==> src/rtl/ledcube_scan_ctrl.sv <==
// Multiplexed LED-cube layer scanner: one layer lit per slot, with a frame
// buffer, an all-on lamp test and two animated plane patterns.
module ledcube_scan_ctrl #(
    parameter int N        = 3,
    parameter int SCAN_DIV = 50000
) (
    input  logic                   clock,
    input  logic                   reset_n,
    input  logic                   go,
    input  logic                   stop,
    input  logic                   ledtest,
    input  logic [1:0]             mode,
    input  logic                   step_tick,
    input  logic                   wr_en,
    input  logic [$clog2(N)-1:0]   wr_layer,
    input  logic [N*N-1:0]         wr_data,
    output logic [N-1:0]           layer_en,
    output logic [N*N-1:0]         row_on,
    output logic [1:0]             state,
    output logic                   frame_done
);

    localparam int LW = $clog2(N);
    localparam int CW = $clog2(SCAN_DIV);
    localparam int W  = N * N;

    typedef enum logic [1:0] {
        IDLE = 2'd0,
        TEST = 2'd1,
        RUN  = 2'd2
    } state_t;

    state_t          cur_state, state_nxt;
    logic [CW-1:0]   slot_cnt;
    logic [LW-1:0]   scan_layer, layer_nxt;
    logic [LW-1:0]   pos, pos_nxt;
    logic            dir_up, dir_nxt;
    logic [W-1:0]    row_pat, pat_nxt;
    logic [W-1:0]    frame_buf [N];
    logic            wrap, last_layer;

    assign wrap       = (slot_cnt == CW'(SCAN_DIV - 1));
    assign last_layer = (scan_layer == LW'(N - 1));
    assign layer_nxt  = last_layer ? '0 : scan_layer + LW'(1);
    assign state      = cur_state;

    always_comb begin
        state_nxt = cur_state;
        pos_nxt   = pos;
        dir_nxt   = dir_up;
        pat_nxt   = '0;

        case (cur_state)
            IDLE:    if (go) state_nxt = RUN; else if (ledtest) state_nxt = TEST;
            TEST:    if (!ledtest) state_nxt = IDLE;
            RUN:     if (stop) state_nxt = IDLE;
            default: state_nxt = IDLE;
        endcase

        // Bounce reverses at either end so the endpoints are shown only once per pass
        if (cur_state != RUN && state_nxt == RUN) begin
            pos_nxt = '0;
            dir_nxt = 1'b1;
        end else if (cur_state == RUN && step_tick) begin
            if (mode == 2'd1) begin
                pos_nxt = (pos == LW'(N - 1)) ? '0 : pos + LW'(1);
            end else if (mode == 2'd2) begin
                if (dir_up) begin
                    if (pos == LW'(N - 1)) begin
                        dir_nxt = 1'b0;
                        pos_nxt = pos - LW'(1);
                    end else begin
                        pos_nxt = pos + LW'(1);
                    end
                end else begin
                    if (pos == '0) begin
                        dir_nxt = 1'b1;
                        pos_nxt = pos + LW'(1);
                    end else begin
                        pos_nxt = pos - LW'(1);
                    end
                end
            end
        end

        case (state_nxt)
            TEST: pat_nxt = {W{1'b1}};
            RUN: begin
                if (mode == 2'd1 || mode == 2'd2)
                    pat_nxt = (layer_nxt == pos_nxt) ? {W{1'b1}} : '0;
                else
                    pat_nxt = frame_buf[layer_nxt];
            end
            default: pat_nxt = '0;
        endcase
    end

    always_ff @(posedge clock or negedge reset_n) begin
        if (!reset_n) begin
            cur_state  <= IDLE;
            slot_cnt   <= '0;
            scan_layer <= '0;
            pos        <= '0;
            dir_up     <= 1'b1;
            row_pat    <= '0;
            layer_en   <= '0;
            row_on     <= '0;
            frame_done <= 1'b0;
        end else begin
            cur_state  <= state_nxt;
            pos        <= pos_nxt;
            dir_up     <= dir_nxt;
            slot_cnt   <= wrap ? '0 : slot_cnt + CW'(1);
            frame_done <= wrap && last_layer;
            // The slot's pattern is frozen at its start; its first cycle is blanked
            if (wrap) begin
                scan_layer <= layer_nxt;
                layer_en   <= (state_nxt == IDLE) ? '0 : (N'(1) << layer_nxt);
                row_pat    <= pat_nxt;
                row_on     <= '0;
            end else begin
                row_on     <= row_pat;
            end
        end
    end

    always_ff @(posedge clock or negedge reset_n) begin
        if (!reset_n) begin
            for (int i = 0; i < N; i++) frame_buf[i] <= '0;
        end else if (wr_en && int'(wr_layer) < N) begin
            frame_buf[wr_layer] <= wr_data;
        end
    end

endmodule

==> config.mk <==
export PLATFORM = ihp-sg13g2
export DESIGN_NAME = ledcube_scan_ctrl
export DESIGN_NICKNAME = d
export VERILOG_FILES = /design/src/rtl/ledcube_scan_ctrl.sv
export SDC_FILE = /design/constraint.sdc
export NUM_CORES = 1
export LEC_CHECK = 0
export ABC_CLOCK_PERIOD_IN_PS = 2050
export BUFFER_PORTS_ARGS = -buffer_cell sg13g2_buf_4
export CAP_MARGIN = 20
export CORE_MARGIN = 22
export CORE_UTILIZATION = 35
export CTS_CLUSTER_DIAMETER = 120
export CTS_CLUSTER_SIZE = 6
export DETAILED_ROUTE_END_ITERATION = 8
export PLACE_DENSITY_LB_ADDON = 0.3
export SLEW_MARGIN = 5
export SYNTH_ARGS = -nofsm -noshare
export SYNTH_HDL_FRONTEND = slang
export SYNTH_SLANG_ARGS = --single-unit
export TNS_END_PERCENT = 100
==> constraint.sdc <==
create_clock -name clock -period 2.05 [get_ports clock]
set_input_delay 0.5125 -clock clock [delete_from_list [all_inputs] [get_ports clock]]
set_output_delay 0.5125 -clock clock [all_outputs]
set_load 0.005 [all_outputs]
==> results of run 1 <==
-- kinds of logic (layout without fill, tap and decap cells) --
kind of cell           Yosys count  in the layout  share of synthesized area, %
AND/OR/NAND/NOR                111            111                          17.9
flip-flops                      72             72                          59.8
AO/OA/AOI/OAI                   41             41                          6.86
multiplexers                    29             29                          8.92
buffers and inverters           25             99                          2.80
XOR/XNOR                        15             15                          3.69
-- critical path: cells and delay by family (launching register included) --
kind                   cells  cell delay [ns]
and+or+nand+nor            3             0.66
DFF                        1             0.23
AOI/OAI and AO/OA          3             0.19
muxes                      1             0.18
buffers and inverters      1             0.14
-- placed cells by master, fill, tap and decap left out, types with 5 or more instances in the layout --
cell,netlist,final
dfrbpq_1,72,72
buf_4,0,35
mux2_1,29,29
buf_1,14,29
a21oi_1,22,22
nor2_1,20,20
nand2_1,20,20
inv_1,10,18
buf_8,0,16
nor2b_1,12,12
o21ai_1,11,11
and2_1,10,10
xnor2_1,9,9
or3_1,9,9
nand2b_1,8,8
xor2_1,6,6
nand3b_1,5,5
nor4_1,5,5
nor3_1,5,5
-- layer usage --
metal / share of wire, % / GRT usage, % / vias up
Metal1: - / - / 1212
Metal2: 51 / 9.85 / 953
Metal3: 48 / 7.30 / 21
Metal4: 1.2 / 0 / 0
Metal5: 0 / 0 / -
-- registers in the layout, indices dropped and copies added, names as in the netlist --
name,count
state,2
scan_layer,2
layer_en,3
row_on,9
pos,2
dir_up,1
slot_cnt,16
row_pat,9
frame_buf,27
frame_done,1
-- stage by stage --
step                util, %  worst slack (ns)  cells  area [sq um]
finish                 41.6             0.529    367          6940
global route           41.6             0.357    367          6940
global placement       39.0             0.242    342          6500
floorplan                 -             0.482    293          5900
CTS                    41.6             0.519    367          6940
detailed placement     39.0             0.194    342          6500
-- area by class of cell --
| cell class | count | share of cell area (%) |
|---|---|---|
| Multi-Input combinational cell | 196 | 31.8 |
| Clock inverter | 8 | 0.628 |
| Inverter | 10 | 0.785 |
| Timing Repair Buffer | 64 | 10.3 |
| Sequential cell | 72 | 50.9 |
| Clock buffer | 17 | 5.65 |
-- how the worst max path moves through the flow --
stage / endpoint / slack, ns / depth (start not counted)
after floorplan: row_pat[0] / 0.48 / 7
after global placement: row_pat[1] / 0.24 / 9
after detailed placement: row_pat[4] / 0.19 / 9
after CTS: row_pat[4] / 0.52 / 8
after global routing: row_pat[4] / 0.36 / 8
final: row_pat[2] / 0.53 / 8
-- power breakdown --
part / switching (mW) / internal (mW) / total [mW]
registers: 0.0624 / 2.06 / 2.12
logic: 0.127 / 0.168 / 0.295
clock network: 0.367 / 0.599 / 0.967
==> results_dict.tcl, run 1 <==
set metrics [dict create \
    syn-num-nets 313 \
    firstDrtPassIters 4 \
    root_buffer "buf_4" \
    synthTopCellsByArea "dfrbpq_1 (60%), mux2_1 (8.9%), a21oi_1 (3.4%)" \
    setup_viol 0 \
    fmax_mhz 658 \
    cts.clk_slew.worst_paths_ns 0.03 \
    cts_made_buffers 17 \
    die_area_sq_um 30200 \
    via_per_inst 5.96 \
    peakVddDrop_uv 3570 \
    multi_input_area_sq_um 2210 \
    first_global_vias 2370 \
    initial_utilization_pct 35.4 \
    critPathLaunchType "flop" \
    slew_viol_final 0 \
    crit_start "state[1]" \
    nets 381 \
    die_width_microns 174 \
    fin_total_pwr_mw 3.38 \
    reg2reg_from "state[1]" \
    regArea_sq_um 3530 \
    drc 0 \
    cts_setup_buffers 0 \
    path_cells "nand3b_1 -> or4_1 -> a21oi_2 -> a221oi_1 -> mux2_1 -> a21oi_2 -> buf_1 -> or3_1" \
    maxCapViolations 0 \
    slowest_stage "nand3b_1" \
    ys_types 30 \
    synthFlopType "dfrbpq_1" \
    cp-end-kind "flop" \
    wl_metal2_microns 4520 \
    area_growth_pct 17.6 \
    power_per_cell_area_nw_per_um2 488 \
    status "complete, but fails checks" \
    whs_ns 0.269 \
    antenna_found_initial 0 \
    grt_start_max_net_pins 17 \
    cts_resized 0 \
    slew_headroom_pct 81.3 \
    netlist.area_leader.share_pct 59.8 \
    reg2regPathDepth 8 \
    pin_count 35 \
    syn_inst 293 \
    whs_path_depth 1 \
    detail-route-antenna-nets 0 \
    rows 34 \
    post-route-period-util_pct 74.2 \
    path_max_fanout 8 \
    core_area_sq_um 16700 \
    grt_setup_unrepaired "no" \
    crit_top_cell "a21oi_2" \
    fin_crit_ns 1.52 \
    hold_viol_final 0 \
    critical_path_arrival_ns 1.74 \
    hpwl_microns 6740 \
    worstHoldPathType "reg -> reg" \
    routabilityCongestion 0.499 \
    syn-cell-area_sq_um 5900 \
    yosysMostFrequentCell "dfrbpq_1" \
    hold_path_end "row_on[6]" \
    htree_levels 4 \
    yosysTopAreaCell "dfrbpq_1" \
    worst_slew_pin_slew_ns 0.469 \
    violations "fanout limit" \
    overflow 0 \
    synth_common_cells "dfrbpq_1 (72), mux2_1 (29), a21oi_1 (22)" \
    grt_use_total_pct 4.22 \
    slowest_delay_ns 0.25 \
    avgSynthCellArea_sq_um 20.1 \
    clock_path_buffers 2 \
    clock_sinks 72 \
    tns_ns 0 \
    wl_metal4_microns 105 \
    r2r_end "row_pat[2]" \
    fin_skew_ns 0.00326 \
    first_iter_violations 69 \
    cts_tree "built" \
    clk_latency_ns 0.33 \
    reg2reg_slack_ns 0.53 \
    yosysSeqAreaShare_pct 59.8 \
    routed_wl_microns 8810 \
    critPathKind "reg -> reg" \
    synth_seq_cells 72 \
    critPathRequiredTime_ns 2.27 \
    diodes 0 \
    post_drt_wl_per_cell_microns 24.0 \
    numPortBuffers 34 \
    grt_pass1_wl_microns 14300 \
    cts_hold_buf 0 \
    fillCellCount 992 \
    taps 0 \
    drv_fanout 1 \
    vias 2186 \
    hold_start "row_pat[6]" \
    synth_warnings 1 \
    dieHeight_microns 174 \
    drive_gt1_share_pct 15.8 \
    wl_metal3_microns 4190 \
    p_leak_nw 652 \
]
(Power assumes the default switching activity.)
==> inputs of run 2 (changes only) <==
Settings changed: ABC_CLOCK_PERIOD_IN_PS 2050 to 1300.
Clock period 2.05 ns to 1.3 ns, I/O delays scaled along.
==> run 2 against run 1 <==
Compared with the run above:
- the flow finishes with violations (fanout limit, setup timing)
- routed wire length rose by 1.9%
- sequential share of layout area fell by 3.2 points
- flip-flop and latch count did not move
- cell count rose by 13%
- die area did not move
- utilization rose by 2.8 points
- power rose by 60%
- combinational power rose by 82%
- critical path depth rose by 1
- largest cell class unchanged
==> results_dict.tcl, run 2 (synthesis results as in run 1) <==
set metrics [dict create \
    status "complete, but fails checks" \
    violations "fanout limit, setup timing" \
    initial_utilization_pct 35.4 \
    fin_skew_ns 0.00597 \
    reg2reg_slack_ns -0.03 \
    overflow 0 \
    p_leak_nw 625 \
    cts_hold_buf 0 \
    firstDrtPassIters 4 \
    setup_viol 8 \
    die_area_sq_um 30200 \
    post_drt_wl_per_cell_microns 21.7 \
    antenna_found_initial 0 \
    slew_headroom_pct 89.2 \
    maxCapViolations 0 \
    grt_start_max_net_pins 17 \
    drc 0 \
    critPathLaunchType "flop" \
    peakVddDrop_uv 7980 \
    slew_viol_final 0 \
    drv_fanout 1 \
    grt_pass1_wl_microns 14800 \
    clock_sinks 72 \
    largest_register_ffs 27 \
    p_int_mw 4.50 \
    clk_latency_ns 0.33 \
    top_register "frame_buf" \
    core_area_sq_um 16700 \
    grt_use_total_pct 4.34 \
    rows 34 \
    fin_crit_ns 1.33 \
    die_width_microns 174 \
    mostFrequentLayoutCells "dfrbpq_1 (71), buf_1 (62), buf_4 (42)" \
    hold_viol_final 0 \
    cts_made_buffers 17 \
    detail-route-antenna-nets 0 \
    numPortBuffers 34 \
    tns_ns -0.230 \
    hpwl_microns 6920 \
    stdcell_area_sq_um 7400 \
    cp-end-kind "flop" \
    final_common_cell "dfrbpq_1" \
    critPathRequiredTime_ns 1.51 \
    pwr-share-comb_pct 9.9 \
    vias 2243 \
    via_per_inst 5.42 \
    worstHoldPathType "in -> async" \
    pin_count 35 \
    worst_slew_pin_slew_ns 0.270 \
    drive_gt1_share_pct 19.1 \
    post-route-period-util_pct 102 \
    swShare_pct 16.6 \
    reg2reg_from "state[0]" \
    wl_metal2_microns 4840 \
    cts_tree "built" \
    dieHeight_microns 174 \
    root_buffer "buf_4" \
    grt_setup_unrepaired "yes" \
    path_max_fanout 8 \
    htree_levels 4 \
    routed_wl_microns 8980 \
    critPathKind "reg -> reg" \
    clock_path_buffers 2 \
    nets 428 \
    clkPwrFrac_pct 28.1 \
    diodes 0 \
    wl_metal4_microns 53 \
    first_iter_violations 86 \
    switching_power_uw 896 \
    placed_area_sq_um 6830 \
    reg2regPathDepth 9 \
    taps 0 \
    setup_slack_ns -0.0323 \
    wl_metal3_microns 4080 \
    top_regs "frame_buf x27, slot_cnt x16" \
    r2r_end "row_pat[5]" \
    area_growth_pct 25.4 \
    cts.clk_slew.worst_paths_ns 0.03 \
    routabilityCongestion 0.495 \
    fmax_mhz 751 \
    critical_path_arrival_ns 1.55 \
    power_per_cell_area_nw_per_um2 730 \
    power_frac_seq_pct 61.9 \
    first_global_vias 2480 \
]
## run 2: cell types whose count changed in the layout (fill, tap and decap cells not counted)
cell,delta
and2_1,-1
and2_2,+1
buf_1,+33
buf_2,+6
buf_4,+7
buf_8,+1
dfrbpq_1,-1
dfrbpq_2,+1
nand2_1,-1
nand2_2,+1
nor2_1,-1
nor2_2,+1
nor4_1,-3
nor4_2,+3
## run 2: how the worst max path moves through the flow
| stage | slack (ns) | from | end |
|---|---|---|---|
| after floorplan | -0.04 | step_tick | row_pat[0] |
| after global placement | -0.17 | step_tick | row_pat[3] |
| after global routing | -0.11 | state[0] | row_pat[5] |
| after CTS | 0.005 | state[0] | row_pat[5] |
| after detailed placement | -0.20 | step_tick | row_pat[5] |
| final | -0.03 | state[0] | row_pat[5] |
## run 2: power groups by stage
stage                     registers [mW]  logic (mW)  clock network (mW)
after CTS                           3.34       0.530                1.56
after detailed placement            3.37       0.508                   0
after floorplan                     3.34       0.307                   0
after global routing                3.36       0.594                1.65
after global placement              3.37       0.503                   0
final                               3.34       0.537                1.52
## run 2: stage by stage
step	hold slack [ns]	setup slack (ns)	util, %	total power, mW	std cells
final	0.188	-0.0323	44.4	5.40	414
after global routing	0.149	-0.106	44.4	5.61	414
after CTS	0.171	0.00538	43.9	5.43	407
after detailed placement	0.275	-0.199	41.0	3.88	380
after global placement	0.272	-0.173	41.0	3.87	379
after floorplan	0.253	-0.0440	-	3.65	293
## run 2: repair_timing
action,4_1_cts,5_1_grt
pin swaps,2,6
setup buffers,3,7
gates resized for setup,4,8
setup endpoints to repair,9,12
## run 2: critical path, cell delays in order, from the launching register on
cell and delay (ns):
dfrbpq_1 0.18, nand3b_1 0.12, buf_4 0.12, and2_1 0.08, nor4_2 0.22, nor4_1 0.08
a22oi_1 0.10, a21oi_2 0.10, buf_8 0.09, or3_1 0.12
## run 2: final cells by class
cell class              count  area [sq um]
inverters                  10          54.4
clock inverters             8          43.5
multi-input cells         196          2250
flip-flops and latches     72          3530
clock buffers              17           392
fillers                   981          9260
repair buffers            111          1130
## run 2: per-layer routing
| layer | share of wire [%] | global-route usage (%) | vias to the layer above |
|---|---|---|---|
| Metal5 | 0 | 0 | - |
| Metal4 | 0.59 | 0 | 0 |
| Metal1 | - | - | 1300 |
| Metal2 | 54 | 10.4 | 924 |
| Metal3 | 45 | 7.26 | 19 |
==> inputs of run 3 (changes only) <==
Settings changed: CORE_MARGIN 22 to 20, SKIP_CTS_REPAIR_TIMING set to 1.
==> run 3 against run 2 <==
Compared with the run above:
- first-iteration DRC count down 22%
- critical path depth rose by 1
- hold slack got worse by 0.0014 ns
- register-to-register slack got worse by 0.03 ns
- via count up 1.7%
- routed wire length grew 2.5%
- flip-flop and latch count unchanged
- global-route usage grew 0.36 points
- design area decreased by 0.59%
- the flow still finishes with violations (fanout limit, setup timing)
- clock power about the same
- die area shrank 4.5%
- combinational power is 2% higher
==> results_dict.tcl, run 3 (synthesis results as in run 1) <==
set metrics [dict create \
    setup_viol 8 \
    drv_fanout 1 \
    slew_headroom_pct 82.0 \
    r2r_end "row_pat[8]" \
    worst_slew_pin_slew_ns 0.450 \
    via_per_inst 5.65 \
    first_global_vias 2526 \
    critPathRequiredTime_ns 1.52 \
    reg2reg_slack_ns -0.06 \
    switching_power_uw 931 \
    top_register "frame_buf" \
    dieHeight_microns 170 \
    grt_setup_unrepaired "yes" \
    grt_start_max_net_pins 17 \
    clk_latency_ns 0.34 \
    drc 0 \
    detail-route-antenna-nets 0 \
    cts_made_buffers 17 \
    taps 0 \
    drive_gt1_share_pct 19.6 \
    crit_end "row_pat[8]" \
    hpwl_microns 7080 \
    fillCellCount 946 \
    worstHoldPathType "in -> async" \
    first_iter_violations 67 \
    largest_register_ffs 27 \
    clock_sinks 72 \
    p_int_mw 4.50 \
    maxCapViolations 0 \
    crit_start "state[0]" \
    dp_slack_ns -0.231 \
    critical_path_arrival_ns 1.58 \
    final_util_pct 45.5 \
    swShare_pct 17.1 \
    overflow 0 \
    reg2regPathDepth 10 \
    slew_viol_final 0 \
    fin_skew_ns 0.00517 \
    pwr-share-comb_pct 10.0 \
    antenna_found_initial 0 \
    post_drt_wl_per_cell_microns 22.8 \
    reg2reg_from "state[0]" \
    regArea_sq_um 3530 \
    critPathKind "reg -> reg" \
    numPortBuffers 34 \
    top_regs "frame_buf x27, slot_cnt x16" \
    fin_total_pwr_mw 5.44 \
    fin_crit_ns 1.36 \
    grt_pass1_wl_microns 15200 \
    path_max_fanout 8 \
    clock_path_buffers 2 \
    die_area_sq_um 28800 \
    routabilityCongestion 0.502 \
    routed_wl_microns 9200 \
    multi_input_area_sq_um 2240 \
    cts.clk_slew.worst_paths_ns 0.03 \
    p_leak_nw 599 \
    critPathLaunchType "flop" \
    status "complete, but fails checks" \
    rows 33 \
    power_frac_seq_pct 61.6 \
    htree_levels 4 \
    root_buffer "buf_4" \
    firstDrtPassIters 4 \
    stdcell_area_sq_um 7360 \
    core_area_sq_um 16200 \
    post-route-period-util_pct 104 \
    nets 418 \
    area_growth_pct 24.7 \
    mostFrequentLayoutCells "dfrbpq_1 (71), buf_1 (50), buf_4 (37)" \
    cts_tree "built" \
    tns_ns -0.442 \
    die_width_microns 170 \
    clkPwrFrac_pct 28.4 \
    vias 2281 \
    violations "fanout limit, setup timing" \
    initial_utilization_pct 36.5 \
    fmax_mhz 736 \
    cp-end-kind "flop" \
    pin_count 35 \
    diodes 0 \
    final_common_cell "dfrbpq_1" \
    peakVddDrop_uv 6360 \
    grt_use_total_pct 4.70 \
    power_per_cell_area_nw_per_um2 739 \
    setup_slack_ns -0.0584 \
    placed_area_sq_um 6830 \
    hold_viol_final 0 \
]
==> run 3: cell types whose count changed in the layout (fill, tap and decap cells not counted) <==
cell and delta:
buf_8 +4, and2_1 +1, nand2_1 +1, buf_2 +3, buf_1 -12, nand2_2 -1
and2_2 -1, buf_4 -5
==> run 3: area by class of cell <==
class                      instances  share of cell area (%)
timing repair buffer             101                    14.9
clock buffer                      17                    5.33
inverter                          10                   0.740
multi-input combinational        196                    30.5
clock inverter                     8                   0.592
sequential                        72                    48.0
==> run 3: per-layer routing <==
| layer | routed length, microns | vias up | GRT usage, % |
|---|---|---|---|
| Metal1 | - | 1281 | - |
| Metal2 | 4800 | 996 | 10.8 |
| Metal3 | 4390 | 4 | 8.29 |
| Metal4 | 8 | 0 | 0 |
| Metal5 | 0 | - | 0 |
==> run 3: worst min path at each step <==
stage          slack [ns]       endpoint  depth (start not counted)
3_5_place_dp         0.27      row_on[5]                          1
2_1_floorplan        0.25      row_on[0]                          1
6_report             0.19  frame_buf[11]                          1
5_1_grt              0.16  frame_buf[11]                          1
4_1_cts              0.18  frame_buf[11]                          1
3_3_place_gp         0.27      row_on[6]                          1
==> run 3: power groups by stage <==
| stage | logic, mW | clock network (mW) | registers, mW |
|---|---|---|---|
| after detailed placement | 0.524 | 0 | 3.37 |
| after global routing | 0.599 | 1.66 | 3.36 |
| final | 0.546 | 1.54 | 3.35 |
| after CTS | 0.528 | 1.57 | 3.34 |
| after floorplan | 0.307 | 0 | 3.34 |
| after global placement | 0.506 | 0 | 3.36 |
==> run 3: worst max-delay path: stages (launching register included) <==
cell and delay, ns:
dfrbpq_1 0.18, nand3b_1 0.10, buf_2 0.12, or4_1 0.17, a21oi_2 0.07, a221oi_1 0.08, buf_1 0.11, a22oi_1 0.10
a21oi_2 0.10, buf_8 0.09, or3_1 0.12
==> run 3: stage by stage <==
stage                     hold slack [ns]  instances
after floorplan                     0.253        293
after global placement              0.266        373
after detailed placement            0.266        373
after CTS                           0.178        398
after global routing                0.158        404
final                               0.186        404
